### src/rtl/i2d_core_defines.sv
// rtl/i2d_core_defines.sv - shared core definitions: instruction encoding and fetch FSM states
//
// Purpose: types and constants shared between the fetch stage and decode.
// Ports:   none (package).

package i2d_core_defines;

  // Major opcode lives in the top six bits of every instruction word.
  localparam logic [5:0] OPCODE_NOP = 6'h2A;

  typedef struct packed {
    logic [5:0]  opcode;
    logic [25:0] operand;
  } instr_t;

  // Fetch FSM state encoding.
  typedef enum logic [1:0] {
    IF_IDLE,
    IF_REQ,
    IF_WAIT,
    IF_DISCARD
  } if_state_t;

endpackage

### src/rtl/core_if.sv
// rtl/core_if.sv - instruction fetch stage with one-entry output slot and flush handling
//
// Purpose: fetches sequential instruction words over a single-cycle-ack instruction
//          bus and presents them to decode through a one-entry slot.
// Ports:   clk, rst (sync, active-high)
//          id_halt            - decode stall, slot not consumed
//          flush, branch_pc   - redirect fetch to branch_pc
//          ibus_req/addr      - instruction-bus request (word aligned)
//          ibus_ack/rdata     - accept strobe with same-cycle read data
//          if_pc/if_instr     - presented instruction and its address
//          if_busy            - 0 when the slot is valid and consumed this cycle

import i2d_core_defines::*;

module core_if #(
  parameter logic [31:0] RESET_PC = 32'h0000_0000
) (
  input  logic        clk,
  input  logic        rst,
  input  logic        id_halt,
  input  logic        flush,
  input  logic [31:0] branch_pc,
  output logic        ibus_req,
  output logic [31:0] ibus_addr,
  input  logic        ibus_ack,
  input  logic [31:0] ibus_rdata,
  output logic [31:0] if_pc,
  output logic [31:0] if_instr,
  output logic        if_busy
);

  if_state_t   state_q, state_d;
  logic [31:0] fpc_q, fpc_d;
  logic [31:0] dpc_q, dpc_d;     // address still on the bus while discarding
  logic [31:0] pc_q, pc_d;
  instr_t      instr_q, instr_d;
  logic        ov_q, ov_d;

  logic consume;
  logic slot_free;

  assign consume   = ov_q & ~id_halt;
  assign slot_free = ~ov_q | consume;

  always_comb begin
    state_d = state_q;
    fpc_d   = fpc_q;
    dpc_d   = dpc_q;
    pc_d    = pc_q;
    instr_d = instr_q;
    ov_d    = ov_q;

    if (consume) begin
      ov_d = 1'b0;
    end

    if (flush) begin
      ov_d  = 1'b0;
      fpc_d = {branch_pc[31:2], 2'b00};
      case (state_q)
        // An unacked request must stay on the bus; remember its address.
        IF_REQ: begin
          if (!ibus_ack) begin
            state_d = IF_DISCARD;
            dpc_d   = fpc_q;
          end else begin
            state_d = IF_REQ;
          end
        end
        IF_DISCARD: state_d = ibus_ack ? IF_REQ : IF_DISCARD;
        default:    state_d = IF_REQ;
      endcase
    end else begin
      case (state_q)
        IF_IDLE: state_d = IF_REQ;
        IF_REQ: begin
          // A held, full slot cannot take the returning word: back off
          // and refetch the same address once decode drains the slot.
          if (!slot_free) begin
            state_d = IF_WAIT;
          end else if (ibus_ack) begin
            pc_d    = fpc_q;
            instr_d = instr_t'(ibus_rdata);
            ov_d    = 1'b1;
            fpc_d   = fpc_q + 32'd4;
          end
        end
        IF_WAIT: begin
          if (consume) begin
            state_d = IF_REQ;
          end
        end
        IF_DISCARD: begin
          if (ibus_ack) begin
            state_d = IF_REQ;
          end
        end
        default: state_d = IF_IDLE;
      endcase
    end
  end

  always_ff @(posedge clk) begin
    if (rst) begin
      state_q <= IF_IDLE;
      fpc_q   <= {RESET_PC[31:2], 2'b00};
      dpc_q   <= {RESET_PC[31:2], 2'b00};
      pc_q    <= RESET_PC;
      instr_q <= '{opcode: OPCODE_NOP, operand: 26'b0};
      ov_q    <= 1'b0;
    end else begin
      state_q <= state_d;
      fpc_q   <= fpc_d;
      dpc_q   <= dpc_d;
      pc_q    <= pc_d;
      instr_q <= instr_d;
      ov_q    <= ov_d;
    end
  end

  assign ibus_req  = (state_q == IF_REQ) || (state_q == IF_DISCARD);
  assign ibus_addr = (state_q == IF_DISCARD) ? dpc_q : fpc_q;
  assign if_pc     = pc_q;
  assign if_instr  = instr_q;
  assign if_busy   = ~ov_q | id_halt;

endmodule

### config.mk
export PLATFORM = asap7
export DESIGN_NAME = core_if
export DESIGN_NICKNAME = d
export VERILOG_FILES = /design/src/rtl/i2d_core_defines.sv /design/src/rtl/core_if.sv
export SDC_FILE = /design/constraint.sdc
export NUM_CORES = 1
export LEC_CHECK = 0
export CORE_ASPECT_RATIO = 0.8
export CORE_MARGIN = 1.2
export CORE_UTILIZATION = 60
export CORNER = BC
export DETAILED_ROUTE_END_ITERATION = 10
export DONT_BUFFER_PORTS = 1
export HOLD_SLACK_MARGIN = 5.0
export PLACE_DENSITY = 0.77
export SETUP_SLACK_MARGIN = 40.0
export SLEW_MARGIN = 10
export SYNTH_ARGS = -nofsm -noshare
export SYNTH_HDL_FRONTEND = slang
export SYNTH_SLANG_ARGS = --single-unit
### constraint.sdc
# times in ps, capacitances in fF
create_clock -name clk -period 280 [get_ports clk]
set_input_delay 14 -clock clk [delete_from_list [all_inputs] [get_ports clk]]
set_output_delay 14 -clock clk [all_outputs]
set_load 2 [all_outputs]
==> After elaboration in Yosys (flattened, before gate mapping) <==
Cells that the tools add are included.
{ "word_totals": {"output_inout_bits": 98, "reg_bits": 131, "inputBits": 69} }
{ "op_classes": {"n_mux": 16, "n_eq_ne": 6, "add_sub_neg": 1, "n_reduce_logical": 12, "n_bitwise": 7} }
{ "op_table": {"columns": ["cell", "count"], "rows": [
  ["two-way mux 32 bit", 5],
  ["adder 32 x 3 -> 32 bit (second input constant)", 1],
  ["two-way mux 2 bit", 6],
  ["AND reduction 3 bit", 4],
  ["!= test 3 bit (second input constant)", 3],
  ["one-hot mux 2 bit (4 select lines)", 1],
  ["nonzero test 2 bit", 3],
  ["== test 2 bit (second input constant)", 2],
  ["two-way mux 1 bit", 4],
  ["NOT 1 bit", 4],
  ["AND reduction 4 bit", 1],
  ["OR reduction 2 bit", 2],
  ["== test 2 x 1 -> 1 bit (second input constant)", 1],
  ["logical NOT 2 bit", 1],
  ["bitwise OR 1 bit", 2],
  ["bitwise AND 1 bit", 1],
  ["logical OR 1 bit", 1]
]} }

==> Logic depth before layout (Yosys ltp) <==
Gate-level depths: netlist of run 1.
{ "depth": {"word_depth": 6, "mapped_depth": 7, "depth_no_buf": 5} }

==> Worst setup path after synthesis of run 1 <==
No wires, ideal clock.
{ "synth_path": {"path_type": "register to register", "start": "register fpc_q[5]", "end": "register fpc_q[20]", "stages_incl_launch_ff": 8, "required_ps": 269.9, "slack_ps": 53.1, "n_path_buf": 2, "setup_ps": 10.1, "t_arrival_ps": 216.8, "period_less_slack_ps": 226.9, "cell_sequence": "DFFHQNx1 OR4x1 BUFx6f OR4x1 BUFx6f OR4x1 OR3x1 OA211x2"} }
{ "synth_via": {"elab_chain_len": 5} }
{ "synth_rtl": {"columns": ["item", "line", "rtl"], "rows": [
  ["from (decl)", "core_if.sv:33", "logic [31:0] fpc_q, fpc_d;"],
  ["from (signal assigned)", "core_if.sv:106", "fpc_q <= {RESET_PC[31:2], 2'b00};"],
  ["from (signal assigned)", "core_if.sv:113", "fpc_q <= fpc_d;"],
  ["adder 32 x 3 -> 32 bit", "core_if.sv:85", "fpc_d = fpc_q + 32'd4;"],
  ["two-way mux 32 bit", "core_if.sv:81", "end else if (ibus_ack) begin"],
  ["two-way mux 32 bit", "core_if.sv:79", "if (!slot_free) begin"],
  ["two-way mux 32 bit", "core_if.sv:74", "case (state_q)"],
  ["two-way mux 32 bit", "core_if.sv:57", "if (flush) begin"]
]} }
No other way between the ends. The select of a mux whose other input is x is not followed.
A chain may end at the register's enable or synchronous reset.

==> Worst setup path in the final report of run 1 <==
{ "layout_path": {"start": "register state_q[1]", "end": "register instr_q, in the netlist if_instr[26]"} }
{ "layout_via": {"elab_chain_len": 2} }
{ "layout_rtl": {"columns": ["item", "line", "rtl"], "rows": [
  ["from (decl)", "core_if.sv:32", "if_state_t state_q, state_d;"],
  ["from (signal assigned)", "core_if.sv:112", "state_q <= state_d;"],
  ["== test 2 x 1 -> 1 bit", "core_if.sv:74", null],
  ["AND reduction 4 bit (no line)", null, null],
  ["to (signal assigned)", "core_if.sv:109", "instr_q <= '{opcode: OPCODE_NOP, operand: 26'b0};"],
  ["to (signal assigned)", "core_if.sv:116", "instr_q <= instr_d;"],
  ["to (decl)", "core_if.sv:36", "instr_t instr_q, instr_d;"]
]} }
No other way between the ends.

==> impl_table.tex, run 1 <==
\begin{tabular}{lr}
\hline
Metric & Value \\
\hline
\multicolumn{2}{l}{\textbf{Status}} \\
Outcome & completed \\
\multicolumn{2}{l}{\textbf{Critical path}} \\
Peak per-stage delay on the critical path & 54 ps \\
Most repeated library cell on the critical path & BUFx2\_ASAP7\_75t\_R \\
Number of cells on the worst reg-to-reg path & 8 \\
Arr. time, crit path & 313 ps \\
Capture instance of the worst register-to-register path & if\_instr[26] \\
Crit-path slowest cell & DFFHQNx2\_ASAP7\_75t\_R \\
Required @ worst endpoint & 336 ps \\
Bufs and invs on worst path & 4 \\
Register-to-register path setup slack & 24 ps \\
Kind of launch point of the worst setup path & flip-flop \\
Family with the most delay on the worst path & buffers and inverters \\
Largest driver fanout on the critical path & 49 \\
R2R Path Start & state\_q[1] \\
Ordered list of cells on the worst path & INVx2 > AO211x2 > OR3x1 > BUFx6f > OR2x2 > BUFx2 > OA211x2 > BUFx2 \\
Nature of the critical path endpoint & flip-flop \\
Setup CP Type & reg -> reg \\
\multicolumn{2}{l}{\textbf{STA}} \\
Worst slew pin tran & 162 ps \\
Clock skew & 3.30 ps \\
Clock period minus final worst setup slack & 256 ps \\
Setup violators final & 0 \\
Setup repair after global routing missed its margin & no \\
Final Hold Vio Count & 0 \\
Remaining max-slew budget at the tightest pin & 49.5\% \\
Max Freq & 3900 MHz \\
Hold Slack & 6.82 ps \\
Final period utilization & 91.6\% \\
Max Transition Viols Final & 0 \\
Setup TNS & 0 ps \\
\multicolumn{2}{l}{\textbf{Floorplan}} \\
Std cell rows & 40 \\
Effective utilization at floorplan & 61.7\% \\
Placeable core region & 149 µm² \\
Die Area & 219 µm² \\
Number of I/O pins & 167 \\
Width of the die & 16.2 µm \\
Vertical die dimension & 13.5 µm \\
\multicolumn{2}{l}{\textbf{Placed design}} \\
Count of placed standard cells including taps & 766 \\
Placed wire-length estimate & 1.40 mm \\
Buffers on Ports & 0 \\
Weighted congestion reported at the end of routability-driven placement & 0.597 \\
\multicolumn{2}{l}{\textbf{Cells and area}} \\
Diode insertion count for antenna repair & 0 \\
Final standard cell utilization of the core & 76.4\% \\
Nets & 1,002 \\
Layout overhead on the synthesized area & 23.8\% \\
Proportion of layout cells with a drive suffix above 1 & 52.3\% \\
Fillers & 713 \\
Final Instance Count excl. Fillers & 1,025 \\
\multicolumn{2}{l}{\textbf{Power and ir drop}} \\
Switching power share of the total & 24.4\% \\
Share of power burned in registers & 40.0\% \\
Combinational share of power & 14.8\% \\
Power density over the cells & 16,600 nW/µm² \\
Standby leakage power & 77.4 nW \\
Switching power & 0.462 mW \\
Cell Int Power & 1.43 mW \\
Clock power frac & 45.2\% \\
Maximum vdd drop & 7.22 mV \\
Total design power & 1.89 mW \\
\multicolumn{2}{l}{\textbf{Routing}} \\
Routed length on M4 & 282 µm \\
Uppermost signal routing layer after detailed routing & M5 \\
DRC violation count after routing & 0 \\
Via count & 7,616 \\
Average wire per cell in the routed design & 2.17 µm \\
Routed Wire Length & 2.23 mm \\
M2 layer wirelength in the final routing & 793 µm \\
Starting DRC count in detailed routing & 240 \\
Wire length on M3 & 1.06 mm \\
DRT antenna net count & 0 \\
Total iterations of the first detailed-routing run & 4 \\
DR vias/cell & 7.43 \\
\multicolumn{2}{l}{\textbf{Clocking}} \\
Sink Count & 125 \\
Clock buffer count from CTS & 17 \\
Root buf cell & BUFx4\_ASAP7\_75t\_R \\
TritonCTS clock tree & built \\
Clock Tree Buf Depth & 2 \\
Clock insertion delay at the later pin of the skew report & 61 ps \\
Clock transition at the register clock pins on the worst setup and hold paths after CTS & 11 ps \\
H-tree depth & 4 \\
\multicolumn{2}{l}{\textbf{Global routing}} \\
Pin count of the biggest net entering global routing & 53 \\
Number of global-route vias before repair & 6,735 \\
First-pass GRT wire length & 3.34 mm \\
Congestion Overflow GR & 0 \\
Overall global routing resource usage & 11.8\% \\
\multicolumn{2}{l}{\textbf{Min path}} \\
Hold Path Cell Cnt & 4 \\
Hold EP & dpc\_q[31] \\
Worst hold path class & in -> reg \\
Hold Crit Start & ibus\_ack \\
\multicolumn{2}{l}{\textbf{Logic synthesis}} \\
Count of unique library cells instantiated by Yosys & 35 \\
Fraction of registers with async set/reset & 0\% \\
Top\_reg\_cell synth & DFFHQNx1\_ASAP7\_75t\_R \\
Total of warnings raised by yosys & 1 \\
Average cell area after synthesis & 0.125 µm² \\
Simple-gate area share of the yosys netlist & 23.9\% \\
Synthesized-area fraction occupied by xor and xnor cells & 0.524\% \\
Post-Synthesis Cell Area & 91.8 µm² \\
Flip-flop and latch count after synthesis & 125 \\
Main combinational cell family by area after synthesis & compound AO/OA/AOI/OAI gates \\
Proportion of synthesized chip area in sequential cells & 39.7\% \\
Post-synthesis compound-gate area fraction & 25.4\% \\
Post-synthesis adder-cell area fraction & 0\% \\
Post-synthesis cell count & 733 \\
\multicolumn{2}{l}{\textbf{Flow run}} \\
Max capacitance violation total & 0 \\
\hline
\end{tabular}
## registers in the layout, summed over array words and instances (netlist names)
register / flops
state_q: 2
ov_q: 1
if_instr: 32
if_pc: 30
dpc_q: 30
fpc_q: 30
## per-stage QoR
step                      cell area, µm²  setup slack, ps
final                                114             23.6
after floorplan                     92.0             53.1
after detailed placement            91.0             50.3
after CTS                            109             40.3
after global placement              91.0             51.8
after global routing                 114             28.5
## cells in the mapped netlist (4+ instances only)
| cell type | n | area (µm²) |
|---|---|---|
| AND2x2_ASAP7_75t_R | 12 | 1.05 |
| AND3x1_ASAP7_75t_R | 11 | 0.962 |
| AND5x1_ASAP7_75t_R | 7 | 0.816 |
| AO21x1_ASAP7_75t_R | 11 | 0.962 |
| AO32x1_ASAP7_75t_R | 10 | 1.17 |
| AOI21x1_ASAP7_75t_R | 10 | 1.17 |
| BUFx2_ASAP7_75t_R | 61 | 4.45 |
| DFFHQNx1_ASAP7_75t_R | 125 | 36.5 |
| INVx1_ASAP7_75t_R | 102 | 4.46 |
| NAND2x1_ASAP7_75t_R | 99 | 8.66 |
| NOR2x1_ASAP7_75t_R | 13 | 1.14 |
| OA211x2_ASAP7_75t_R | 98 | 11.4 |
| OA21x2_ASAP7_75t_R | 48 | 4.90 |
| OA31x2_ASAP7_75t_R | 4 | 0.875 |
| OAI21x1_ASAP7_75t_R | 4 | 0.467 |
| OR2x2_ASAP7_75t_R | 37 | 3.24 |
| OR3x1_ASAP7_75t_R | 25 | 2.19 |
| OR4x1_ASAP7_75t_R | 14 | 1.43 |
| OR5x1_ASAP7_75t_R | 6 | 0.700 |
## layout by cell type, fill, tap and decap left out, types with 6 or more instances in the layout
master,n
AO21x1_ASAP7_75t_R,11
OR3x1_ASAP7_75t_R,25
BUFx10_ASAP7_75t_R,17
BUFx2_ASAP7_75t_R,228
DFFHQNx1_ASAP7_75t_R,124
AOI21x1_ASAP7_75t_R,10
NOR2x1_ASAP7_75t_R,13
INVx1_ASAP7_75t_R,100
AND5x1_ASAP7_75t_R,7
AND2x2_ASAP7_75t_R,12
OA21x2_ASAP7_75t_R,48
OR5x1_ASAP7_75t_R,6
OA211x2_ASAP7_75t_R,98
OR2x2_ASAP7_75t_R,37
NAND2x1_ASAP7_75t_R,99
AND3x1_ASAP7_75t_R,10
AO32x1_ASAP7_75t_R,10
OR4x1_ASAP7_75t_R,13
BUFx3_ASAP7_75t_R,13
## logic make-up after synthesis
| family | after synthesis |
|---|---|
| AOI/OAI and AO/OA | 198 |
| xor gates and xnor gates | 3 |
| buffers and inverters | 168 |
| DFF | 125 |
| other | 1 |
| and+or+nand+nor | 238 |
## worst max-delay path by stage
stage / startpoint / to / depth (start not counted)
after floorplan: fpc_q[5] / fpc_q[20] / 7
after global placement: fpc_q[5] / fpc_q[20] / 5
after detailed placement: fpc_q[5] / fpc_q[20] / 5
after CTS: state_q[1] / if_instr[4] / 8
after global routing: state_q[1] / if_instr[0] / 8
final: state_q[1] / if_instr[26] / 8
## power groups by stage
| stage | logic (mW) | registers, mW | clock network, mW |
|---|---|---|---|
| after floorplan | 0.198 | 0.769 | 0 |
| after global placement | 0.198 | 0.774 | 0 |
| after detailed placement | 0.201 | 0.775 | 0 |
| after CTS | 0.258 | 0.756 | 0.856 |
| after global routing | 0.293 | 0.758 | 0.879 |
| final | 0.280 | 0.757 | 0.855 |
## layer usage
layer	global-route usage, %	vias to the layer above
M1	-	2892
M2	26.1	4006
M3	23.0	610
M4	5.38	108
M5	3.49	0
M6	0	0
M7	0	-
## layout make-up
type | count | area [µm²] | area share (%)
clock buffer | 26 | 5.53 | 4.86
clock inverter | 5 | 0.423 | 0.372
inverter | 102 | 4.49 | 3.95
multi-input combinational | 440 | 46.0 | 40.5
sequential | 125 | 36.5 | 32.1
tap | 80 | 2.33 | 2.05
tie | 4 | 0.175 | 0.154
timing repair buffer | 243 | 18.3 | 16.1
## tightest hold or removal path, cell delays in order
cell                 delay [ps]
OR4x2_ASAP7_75t_R            12
BUFx3_ASAP7_75t_R            22
NAND2x1_ASAP7_75t_R           8
OA211x2_ASAP7_75t_R          23
## repair_timing
action | 4_1_cts | 5_1_grt
gates cloned | 1 | 0
hold endpoints to repair | 68 | 33
gates resized for setup | 1 | 2
pin swaps | 1 | 4
setup buffers | 1 | 0
hold buffers | 163 | 63
endpoints found under the setup margin | 19 | 29
Note: power is estimated with default switching activity, not from simulation.
==> run 2, diff against run 1 <==
--- a/config.mk
+++ b/config.mk
@@ -5,10 +5,12 @@
 export SDC_FILE = /design/constraint.sdc
 export NUM_CORES = 1
 export LEC_CHECK = 0
+export ABC_AREA = 1
 export CORE_ASPECT_RATIO = 0.8
 export CORE_MARGIN = 1.2
 export CORE_UTILIZATION = 60
 export CORNER = BC
+export CTS_BUF_LIST = BUFx16f_ASAP7_75t_R
 export DETAILED_ROUTE_END_ITERATION = 10
 export DONT_BUFFER_PORTS = 1
 export HOLD_SLACK_MARGIN = 5.0
@@ -18,3 +20,4 @@
 export SYNTH_ARGS = -nofsm -noshare
 export SYNTH_HDL_FRONTEND = slang
 export SYNTH_SLANG_ARGS = --single-unit
+export TNS_END_PERCENT = 20
==> run 2 against run 1 <==
  * Via count is 1.5% lower
  * Global-route usage down 0.18 points
  * Synthesized cell count is 6.3% higher
  * Design area is 3.2% higher
  * Clock power increased by 22%
  * Sequential power grew 0.7%
  * First-iteration DRC count down 58%
  * Hold slack worse by 0.69 ps
  * Total power is 12% higher
  * Final cell count increased by 2.0%
  * Area after synthesis rose by 4.6%
  * Sequential cell count stayed put
  * Largest power group unchanged
==> impl_table.tex, run 2 <==
\begin{tabular}{lr}
\hline
Metric & Value \\
\hline
\multicolumn{2}{l}{\textbf{Status}} \\
Outcome & completed (unchanged) \\
\multicolumn{2}{l}{\textbf{Placed design}} \\
Buffers on Ports & 0 (unchanged) \\
Weighted congestion reported at the end of routability-driven placement & 0.579 (was 0.597) \\
Placed wire-length estimate & 1.50 mm (was 1.40 mm) \\
\multicolumn{2}{l}{\textbf{Logic synthesis}} \\
Post-synthesis cell count & 779 (was 733) \\
Average cell area after synthesis & 0.123 µm² (was 0.125 µm²) \\
Most repeated cell in the gate-level netlist after synthesis & OA21x2\_ASAP7\_75t\_R (was DFFHQNx1\_ASAP7\_75t\_R) \\
Post-Synthesis Cell Area & 96.1 µm² (was 91.8 µm²) \\
Most common library cells after synthesis & 161 x OA21x2\_ASAP7\_75t\_R, 127 x NAND2x1\_ASAP7\_75t\_R, 125 x DFFHQNx1\_ASAP7\_75t\_R (was 125 x DFFHQNx1\_ASAP7\_75t\_R, 102 x INVx1\_ASAP7\_75t\_R, 99 x NAND2x1\_ASAP7\_75t\_R) \\
Fraction of registers with async set/reset & 0\% (unchanged) \\
Total of warnings raised by yosys & 1 (unchanged) \\
Count of unique library cells instantiated by Yosys & 31 (was 35) \\
Proportion of synthesized chip area in sequential cells & 37.9\% (was 39.7\%) \\
Leading area contributor after synthesis & DFFHQNx1\_ASAP7\_75t\_R (unchanged) \\
Ranking of synthesized cells by area & DFFHQNx1\_ASAP7\_75t\_R 38\%, OA21x2\_ASAP7\_75t\_R 17\%, NAND2x1\_ASAP7\_75t\_R 12\% (was DFFHQNx1\_ASAP7\_75t\_R 40\%, OA211x2\_ASAP7\_75t\_R 12\%, NAND2x1\_ASAP7\_75t\_R 9.4\%) \\
Fraction of post-synthesis cell area in the top cell type by area & 37.9\% (was 39.7\%) \\
Flip-flop and latch count after synthesis & 125 (unchanged) \\
Top\_reg\_cell synth & DFFHQNx1\_ASAP7\_75t\_R (unchanged) \\
\multicolumn{2}{l}{\textbf{Power and ir drop}} \\
Share of power burned in registers & 36.0\% (was 40.0\%) \\
Clock power frac & 48.9\% (was 45.2\%) \\
Standby leakage power & 77.8 nW (was 77.4 nW) \\
Maximum vdd drop & 8.73 mV (was 7.22 mV) \\
Power density over the cells & 18,000 nW/µm² (was 16,600 nW/µm²) \\
Combinational share of power & 15.0\% (was 14.8\%) \\
Cell Int Power & 1.58 mW (was 1.43 mW) \\
Switching power share of the total & 25.2\% (was 24.4\%) \\
Switching power & 0.533 mW (was 0.462 mW) \\
\multicolumn{2}{l}{\textbf{Clocking}} \\
Clock Tree Buf Depth & 2 (unchanged) \\
Sink Count & 125 (unchanged) \\
Clock insertion delay at the later pin of the skew report & 46 ps (was 61 ps) \\
Clock transition at the register clock pins on the worst setup and hold paths after CTS & 10 ps (was 11 ps) \\
Clock buffer count from CTS & 17 (unchanged) \\
Root buf cell & BUFx16f\_ASAP7\_75t\_R (was BUFx4\_ASAP7\_75t\_R) \\
H-tree depth & 4 (unchanged) \\
TritonCTS clock tree & built (unchanged) \\
\multicolumn{2}{l}{\textbf{Min path}} \\
Worst hold path class & in -> reg (unchanged) \\
Hold Path Cell Cnt & 5 (was 4) \\
Hold EP & fpc\_q[25] (was dpc\_q[31]) \\
Hold Crit Start & branch\_pc[25] (was ibus\_ack) \\
\multicolumn{2}{l}{\textbf{Routing}} \\
DRT antenna net count & 0 (unchanged) \\
Starting DRC count in detailed routing & 101 (was 240) \\
Average wire per cell in the routed design & 2.14 µm (was 2.17 µm) \\
Routed Wire Length & 2.23 mm (about the same) \\
Routed length on M4 & 245 µm (was 282 µm) \\
DRC violation count after routing & 0 (unchanged) \\
M2 layer wirelength in the final routing & 810 µm (was 793 µm) \\
Via count & 7,498 (was 7,616) \\
DR vias/cell & 7.17 (was 7.43) \\
Total iterations of the first detailed-routing run & 4 (unchanged) \\
Wire length on M3 & 1.09 mm (was 1.06 mm) \\
Uppermost signal routing layer after detailed routing & M5 (unchanged) \\
\multicolumn{2}{l}{\textbf{STA}} \\
Final period utilization & 84.4\% (was 91.6\%) \\
Clock period minus final worst setup slack & 236 ps (was 256 ps) \\
Setup repair after global routing missed its margin & yes (was no) \\
Worst slew pin tran & 120 ps (was 162 ps) \\
Setup TNS & 0 ps (unchanged) \\
Max Transition Viols Final & 0 (unchanged) \\
Remaining max-slew budget at the tightest pin & 62.4\% (was 49.5\%) \\
Setup violators final & 0 (unchanged) \\
Clock skew & 4.35 ps (was 3.30 ps) \\
Max Freq & 4230 MHz (was 3900 MHz) \\
Final Hold Vio Count & 0 (unchanged) \\
\multicolumn{2}{l}{\textbf{Critical path}} \\
Largest driver fanout on the critical path & 13 (was 49) \\
Crit-path slowest cell & DFFHQNx1\_ASAP7\_75t\_R (was DFFHQNx2\_ASAP7\_75t\_R) \\
Setup CP Type & reg -> reg (unchanged) \\
Ordered list of cells on the worst path & INVx2 > NOR2x2 > AND3x4 > NOR2x2 > BUFx6f > AOI22x1 > BUFx2 > AOI21x1 > BUFx2 (was INVx2 > AO211x2 > OR3x1 > BUFx6f > OR2x2 > BUFx2 > OA211x2 > BUFx2) \\
Register-to-register path setup slack & 44 ps (was 24 ps) \\
Arr. time, crit path & 275 ps (was 313 ps) \\
Number of cells on the worst reg-to-reg path & 9 (was 8) \\
R2R Path Start & state\_q[1] (unchanged) \\
Nature of the critical path endpoint & flip-flop (unchanged) \\
Capture instance of the worst register-to-register path & fpc\_q[23] (was if\_instr[26]) \\
Kind of launch point of the worst setup path & flip-flop (unchanged) \\
Peak per-stage delay on the critical path & 52 ps (was 54 ps) \\
Required @ worst endpoint & 319 ps (was 336 ps) \\
\multicolumn{2}{l}{\textbf{Global routing}} \\
Pin count of the biggest net entering global routing & 47 (was 53) \\
Overall global routing resource usage & 11.7\% (was 11.8\%) \\
Congestion Overflow GR & 0 (unchanged) \\
Number of global-route vias before repair & 6,868 (was 6,735) \\
First-pass GRT wire length & 3.46 mm (was 3.34 mm) \\
\multicolumn{2}{l}{\textbf{Floorplan}} \\
Placeable core region & 156 µm² (was 149 µm²) \\
Die Area & 227 µm² (was 219 µm²) \\
Vertical die dimension & 13.7 µm (was 13.5 µm) \\
Effective utilization at floorplan & 61.6\% (was 61.7\%) \\
Number of I/O pins & 167 (unchanged) \\
Width of the die & 16.5 µm (was 16.2 µm) \\
Std cell rows & 41 (was 40) \\
\multicolumn{2}{l}{\textbf{Cells and area}} \\
Diode insertion count for antenna repair & 0 (unchanged) \\
Final standard cell utilization of the core & 75.2\% (was 76.4\%) \\
Most frequent cells in the layout & 187 x BUFx2\_ASAP7\_75t\_R, 161 x OA21x2\_ASAP7\_75t\_R, 126 x NAND2x1\_ASAP7\_75t\_R, 124 x DFFHQNx1\_ASAP7\_75t\_R, 103 x INVx1\_ASAP7\_75t\_R (was 228 x BUFx2\_ASAP7\_75t\_R, 124 x DFFHQNx1\_ASAP7\_75t\_R, 100 x INVx1\_ASAP7\_75t\_R, 99 x NAND2x1\_ASAP7\_75t\_R, 98 x OA211x2\_ASAP7\_75t\_R) \\
Proportion of layout cells with a drive suffix above 1 & 49.0\% (was 52.3\%) \\
Nets & 1,020 (was 1,002) \\
Fillers & 723 (was 713) \\
Combined flip-flop and latch cell area & 36.5 µm² (unchanged) \\
Layout overhead on the synthesized area & 22.1\% (was 23.8\%) \\
Largest register FFs & 32 (unchanged) \\
Total area of multi-input combinational cells & 50.9 µm² (was 46.0 µm²) \\
Most common cell after layout, fill and taps aside & BUFx2\_ASAP7\_75t\_R (unchanged) \\
\multicolumn{2}{l}{\textbf{Flow run}} \\
Max capacitance violation total & 0 (unchanged) \\
\hline
\end{tabular}
[run 2: routing by layer]
metal / vias up / track usage (%)
M7: - / 0
M6: 0 / 0
M5: 0 / 3.02
M4: 109 / 4.75
M3: 502 / 23.6
M2: 4012 / 25.4
M1: 2875 / -
[run 2: cells by family after synthesis]
| family | synth area share [%] |
|---|---|
| AO/OA/AOI/OAI | 30.4 |
| XOR/XNOR | 1.00 |
| buffers and inverters | 9.11 |
| flip-flops | 37.9 |
| other | 0.0455 |
| AND/OR/NAND/NOR | 21.5 |
[run 2: timing repair]
item / CTS / global route
endpoints found under the hold margin: 66 / 12
endpoints found under the setup margin: 0 / 31
gates resized for setup: 0 / 1
hold buffers: 172 / 15
setup buffers: 0 / 2
[run 2: stage by stage]
| step | hold slack, ps | total power, mW | instances | cell area, µm² | setup WS (ps) |
|---|---|---|---|---|---|
| 6_report | 6.13 | 2.12 | 1046 | 117 | 43.6 |
| 4_1_cts | -10.6 | 2.11 | 1029 | 116 | 43.9 |
| 2_1_floorplan | 18.0 | 1.01 | 782 | 96.2 | 91.1 |
| 5_1_grt | 5.11 | 2.16 | 1046 | 117 | 37.5 |
| 3_5_place_dp | 15.1 | 1.02 | 825 | 96.0 | 53.1 |
| 3_3_place_gp | 14.6 | 1.02 | 825 | 96.0 | 56.1 |
[run 2: worst max-delay path by stage]
stage,startpoint,endpoint
finish,state_q[1],fpc_q[23]
global route,state_q[1],fpc_q[21]
CTS,state_q[1],fpc_q[18]
detailed placement,state_q[1],fpc_q[13]
global placement,state_q[1],fpc_q[13]
floorplan,fpc_q[6],fpc_q[28]
[run 2: area by class of cell]
class                      count  share of cell area [%]
sequential                   125                    31.1
tap                           82                    2.04
inverter                     105                    3.97
timing repair buffer         201                    13.0
multi-input combinational    497                    43.4
clock buffer                  21                    5.74
tie                            4                   0.149
clock inverter                11                   0.622
[run 2: worst max-delay path, delay by kind of cell, from the launching register on]
| kind | cells | cell delay [ps] |
|---|---|---|
| AOI/OAI and AO/OA | 2 | 21 |
| DFF | 1 | 52 |
| buffers and inverters | 4 | 78 |
| and+or+nand+nor | 3 | 69 |
[run 2: power groups by stage]
stage,clock [mW],sequential (mW),combinational (mW)
final,1.04,0.762,0.318
after global routing,1.06,0.763,0.331
after CTS,1.04,0.762,0.310
after detailed placement,0,0.778,0.243
after global placement,0,0.777,0.240
after floorplan,0,0.775,0.233
==> run 3, diff against run 2 <==
==> constraint.sdc (replaced) <==
# times in ps, capacitances in fF
create_clock -name clk -period 230 [get_ports clk]
set_input_delay 11.5 -clock clk [delete_from_list [all_inputs] [get_ports clk]]
set_output_delay 11.5 -clock clk [all_outputs]
set_load 2 [all_outputs]
==> run 3 against run 2 <==
  * Wire length increased by 7.3%
  * Critical path depth is 4 lower
  * Register-to-register slack got worse by 5 ps
  * Clock skew decreased by 0.33 ps
  * Clock power increased by 8%
  * Via count rose by 4.8%
  * Setup slack worse by 10 ps
  * Core utilization grew 2.0 points
  * Sequential cell count stayed put
  * Hold slack worse by 1.4 ps
  * Critical path type is now reg -> out
  * Critical endpoint is now ibus_addr[11]
==> impl_table.tex, run 3 (same netlist as run 2, synthesis figures left out) <==
\begin{tabular}{lr}
\hline
Metric & Value \\
\hline
\multicolumn{2}{l}{\textbf{Floorplan}} \\
Effective utilization at floorplan & 61.6\% (unchanged) \\
Placeable core region & 156 µm² (unchanged) \\
Die Area & 227 µm² (unchanged) \\
Vertical die dimension & 13.7 µm (unchanged) \\
Number of I/O pins & 167 (unchanged) \\
Std cell rows & 41 (unchanged) \\
Width of the die & 16.5 µm (unchanged) \\
\multicolumn{2}{l}{\textbf{Power and ir drop}} \\
Maximum vdd drop & 8.08 mV (was 8.73 mV) \\
Power density over the cells & 20,400 nW/µm² (was 18,000 nW/µm²) \\
Standby leakage power & 80.9 nW (was 77.8 nW) \\
\multicolumn{2}{l}{\textbf{Critical path}} \\
R2R Path Start & state\_q[0] (was state\_q[1]) \\
Register-to-register path setup slack & 39 ps (was 44 ps) \\
Kind of launch point of the worst setup path & flip-flop (unchanged) \\
Setup CP Type & reg -> out (was reg -> reg) \\
Number of cells on the worst reg-to-reg path & 7 (was 9) \\
Largest driver fanout on the critical path & 20 (was 13) \\
Nature of the critical path endpoint & output port (was flip-flop) \\
Capture instance of the worst register-to-register path & if\_pc[16] (was fpc\_q[23]) \\
Arr. time, crit path & 185 ps (was 275 ps) \\
Required @ worst endpoint & 219 ps (was 319 ps) \\
\multicolumn{2}{l}{\textbf{Clocking}} \\
Sink Count & 125 (unchanged) \\
Root buf cell & BUFx16f\_ASAP7\_75t\_R (unchanged) \\
Clock transition at the register clock pins on the worst setup and hold paths after CTS & 9 ps (was 10 ps) \\
Clock buffer count from CTS & 17 (unchanged) \\
H-tree depth & 4 (unchanged) \\
Clock insertion delay at the later pin of the skew report & 46 ps (about the same) \\
Clock Tree Buf Depth & 2 (unchanged) \\
TritonCTS clock tree & built (unchanged) \\
\multicolumn{2}{l}{\textbf{Global routing}} \\
Overall global routing resource usage & 12.2\% (was 11.7\%) \\
Number of global-route vias before repair & 6,975 (was 6,868) \\
Pin count of the biggest net entering global routing & 55 (was 47) \\
Congestion Overflow GR & 0 (unchanged) \\
First-pass GRT wire length & 3.59 mm (was 3.46 mm) \\
\multicolumn{2}{l}{\textbf{STA}} \\
Setup repair after global routing missed its margin & yes (unchanged) \\
Remaining max-slew budget at the tightest pin & 66.6\% (was 62.4\%) \\
Final period utilization & 85.4\% \\
Setup TNS & 0 ps (unchanged) \\
Clock skew & 4.02 ps (was 4.35 ps) \\
Worst slew pin tran & 107 ps (was 120 ps) \\
Final Hold Vio Count & 0 (unchanged) \\
Setup violators final & 0 (unchanged) \\
Max Transition Viols Final & 0 (unchanged) \\
Clock period minus final worst setup slack & 196 ps \\
Max Freq & 5090 MHz \\
\multicolumn{2}{l}{\textbf{Placed design}} \\
Post-DP Area & 96.5 µm² (was 96.0 µm²) \\
Buffers on Ports & 0 (unchanged) \\
Placed wire-length estimate & 1.49 mm (was 1.50 mm) \\
Weighted congestion reported at the end of routability-driven placement & 0.591 (was 0.579) \\
\multicolumn{2}{l}{\textbf{Min path}} \\
Hold EP & fpc\_q[23] (was fpc\_q[25]) \\
Hold Path Cell Cnt & 5 (unchanged) \\
Hold Crit Start & branch\_pc[23] (was branch\_pc[25]) \\
Worst hold path class & in -> reg (unchanged) \\
\multicolumn{2}{l}{\textbf{Routing}} \\
Wire length on M3 & 1.19 mm (was 1.09 mm) \\
Total iterations of the first detailed-routing run & 4 (unchanged) \\
DRT antenna net count & 0 (unchanged) \\
Via count & 7,855 (was 7,498) \\
DRC violation count after routing & 0 (unchanged) \\
Average wire per cell in the routed design & 2.21 µm (was 2.14 µm) \\
Routed length on M4 & 276 µm (was 245 µm) \\
M2 layer wirelength in the final routing & 820 µm (was 810 µm) \\
Routed Wire Length & 2.40 mm (was 2.23 mm) \\
Starting DRC count in detailed routing & 167 (was 101) \\
DR vias/cell & 7.25 (was 7.17) \\
\multicolumn{2}{l}{\textbf{Flow run}} \\
Max capacitance violation total & 0 (unchanged) \\
\multicolumn{2}{l}{\textbf{Cells and area}} \\
Most frequent cells in the layout & 204 x BUFx2\_ASAP7\_75t\_R, 161 x OA21x2\_ASAP7\_75t\_R, 123 x DFFHQNx1\_ASAP7\_75t\_R, 122 x NAND2x1\_ASAP7\_75t\_R, 105 x INVx1\_ASAP7\_75t\_R (was 187 x BUFx2\_ASAP7\_75t\_R, 161 x OA21x2\_ASAP7\_75t\_R, 126 x NAND2x1\_ASAP7\_75t\_R, 124 x DFFHQNx1\_ASAP7\_75t\_R, 103 x INVx1\_ASAP7\_75t\_R) \\
Layout overhead on the synthesized area & 25.4\% (was 22.1\%) \\
Most common cell after layout, fill and taps aside & BUFx2\_ASAP7\_75t\_R (unchanged) \\
Diode insertion count for antenna repair & 0 (unchanged) \\
Nets & 1,060 (was 1,020) \\
Proportion of layout cells with a drive suffix above 1 & 51.2\% (was 49.0\%) \\
Final design area excluding fillers & 120 µm² (was 117 µm²) \\
Largest register FFs & 32 (unchanged) \\
\multicolumn{2}{l}{\textbf{Status}} \\
Outcome & completed (unchanged) \\
\hline
\end{tabular}
==> run 3: cell count changes in the layout (fill, tap and decap cells not counted), sizes merged <==
| cell | previous run | this run |
|---|---|---|
| INV | 116 | 117 |
| BUF | 222 | 259 |
==> run 3: worst max path at each step <==
stage          startpoint             to  depth (start not counted)  slack (ps)
2_1_floorplan    fpc_q[6]      fpc_q[28]                          8          41
3_3_place_gp   state_q[1]    if_instr[2]                          7          23
3_5_place_dp         ov_q    if_instr[4]                          7          20
4_1_cts        state_q[1]  ibus_addr[30]                          5          32
5_1_grt        state_q[1]  ibus_addr[16]                          5          30
6_report       state_q[1]  ibus_addr[11]                          5          34
==> run 3: area by class of cell <==
type	count	area, µm²
clock inverter	12	0.700
tap	82	2.39
sequential	125	36.5
tie	4	0.175
fill	703	35.6
multi-input combinational	497	51.2
timing repair buffer	241	19.1
inverter	105	4.67
clock buffer	18	5.77
==> run 3: critical path, cell delays in order (launching register included) <==
cell	delay, ps
DFFHQNx1_ASAP7_75t_R	41
BUFx3_ASAP7_75t_R	18
NOR2x2_ASAP7_75t_R	15
BUFx12f_ASAP7_75t_R	18
NAND2x1_ASAP7_75t_R	13
OA21x2_ASAP7_75t_R	21
==> run 3: repair_timing <==
action	4_1_cts	5_1_grt
setup buffers	8	11
gates cloned	1	0
hold endpoints to repair	65	22
endpoints found under the setup margin	134	113
resized for setup	6	8
pin swaps	7	11
hold buffers	150	55
==> run 3: metal layers <==
layer	GRT usage (%)	vias up	part of all wire, %
M1	-	2954	-
M2	25.9	4195	34
M3	24.2	591	50
M4	4.48	115	12
M5	4.97	0	4.6
M6	0	0	0
M7	0	-	0
==> run 3: report_power, final <==
| part | internal [mW] | leakage [nW] | total, mW | switching (mW) |
|---|---|---|---|---|
| registers | 0.892 | 20.4 | 0.927 | 0.0342 |
| clock network | 0.728 | 6.26 | 1.12 | 0.392 |
| logic | 0.202 | 54.2 | 0.410 | 0.208 |
==> run 3: metrics by stage <==
stage	util, %	setup slack [ps]	hold WS (ps)	power, mW	cells
2_1_floorplan	-	41.1	15.5	1.23	782
3_3_place_gp	61.9	22.8	12.1	1.24	829
3_5_place_dp	61.9	19.8	11.6	1.25	829
4_1_cts	73.8	32.1	-37.8	2.42	1018
5_1_grt	77.2	30.1	5.38	2.50	1084
6_report	77.2	33.5	4.75	2.46	1084
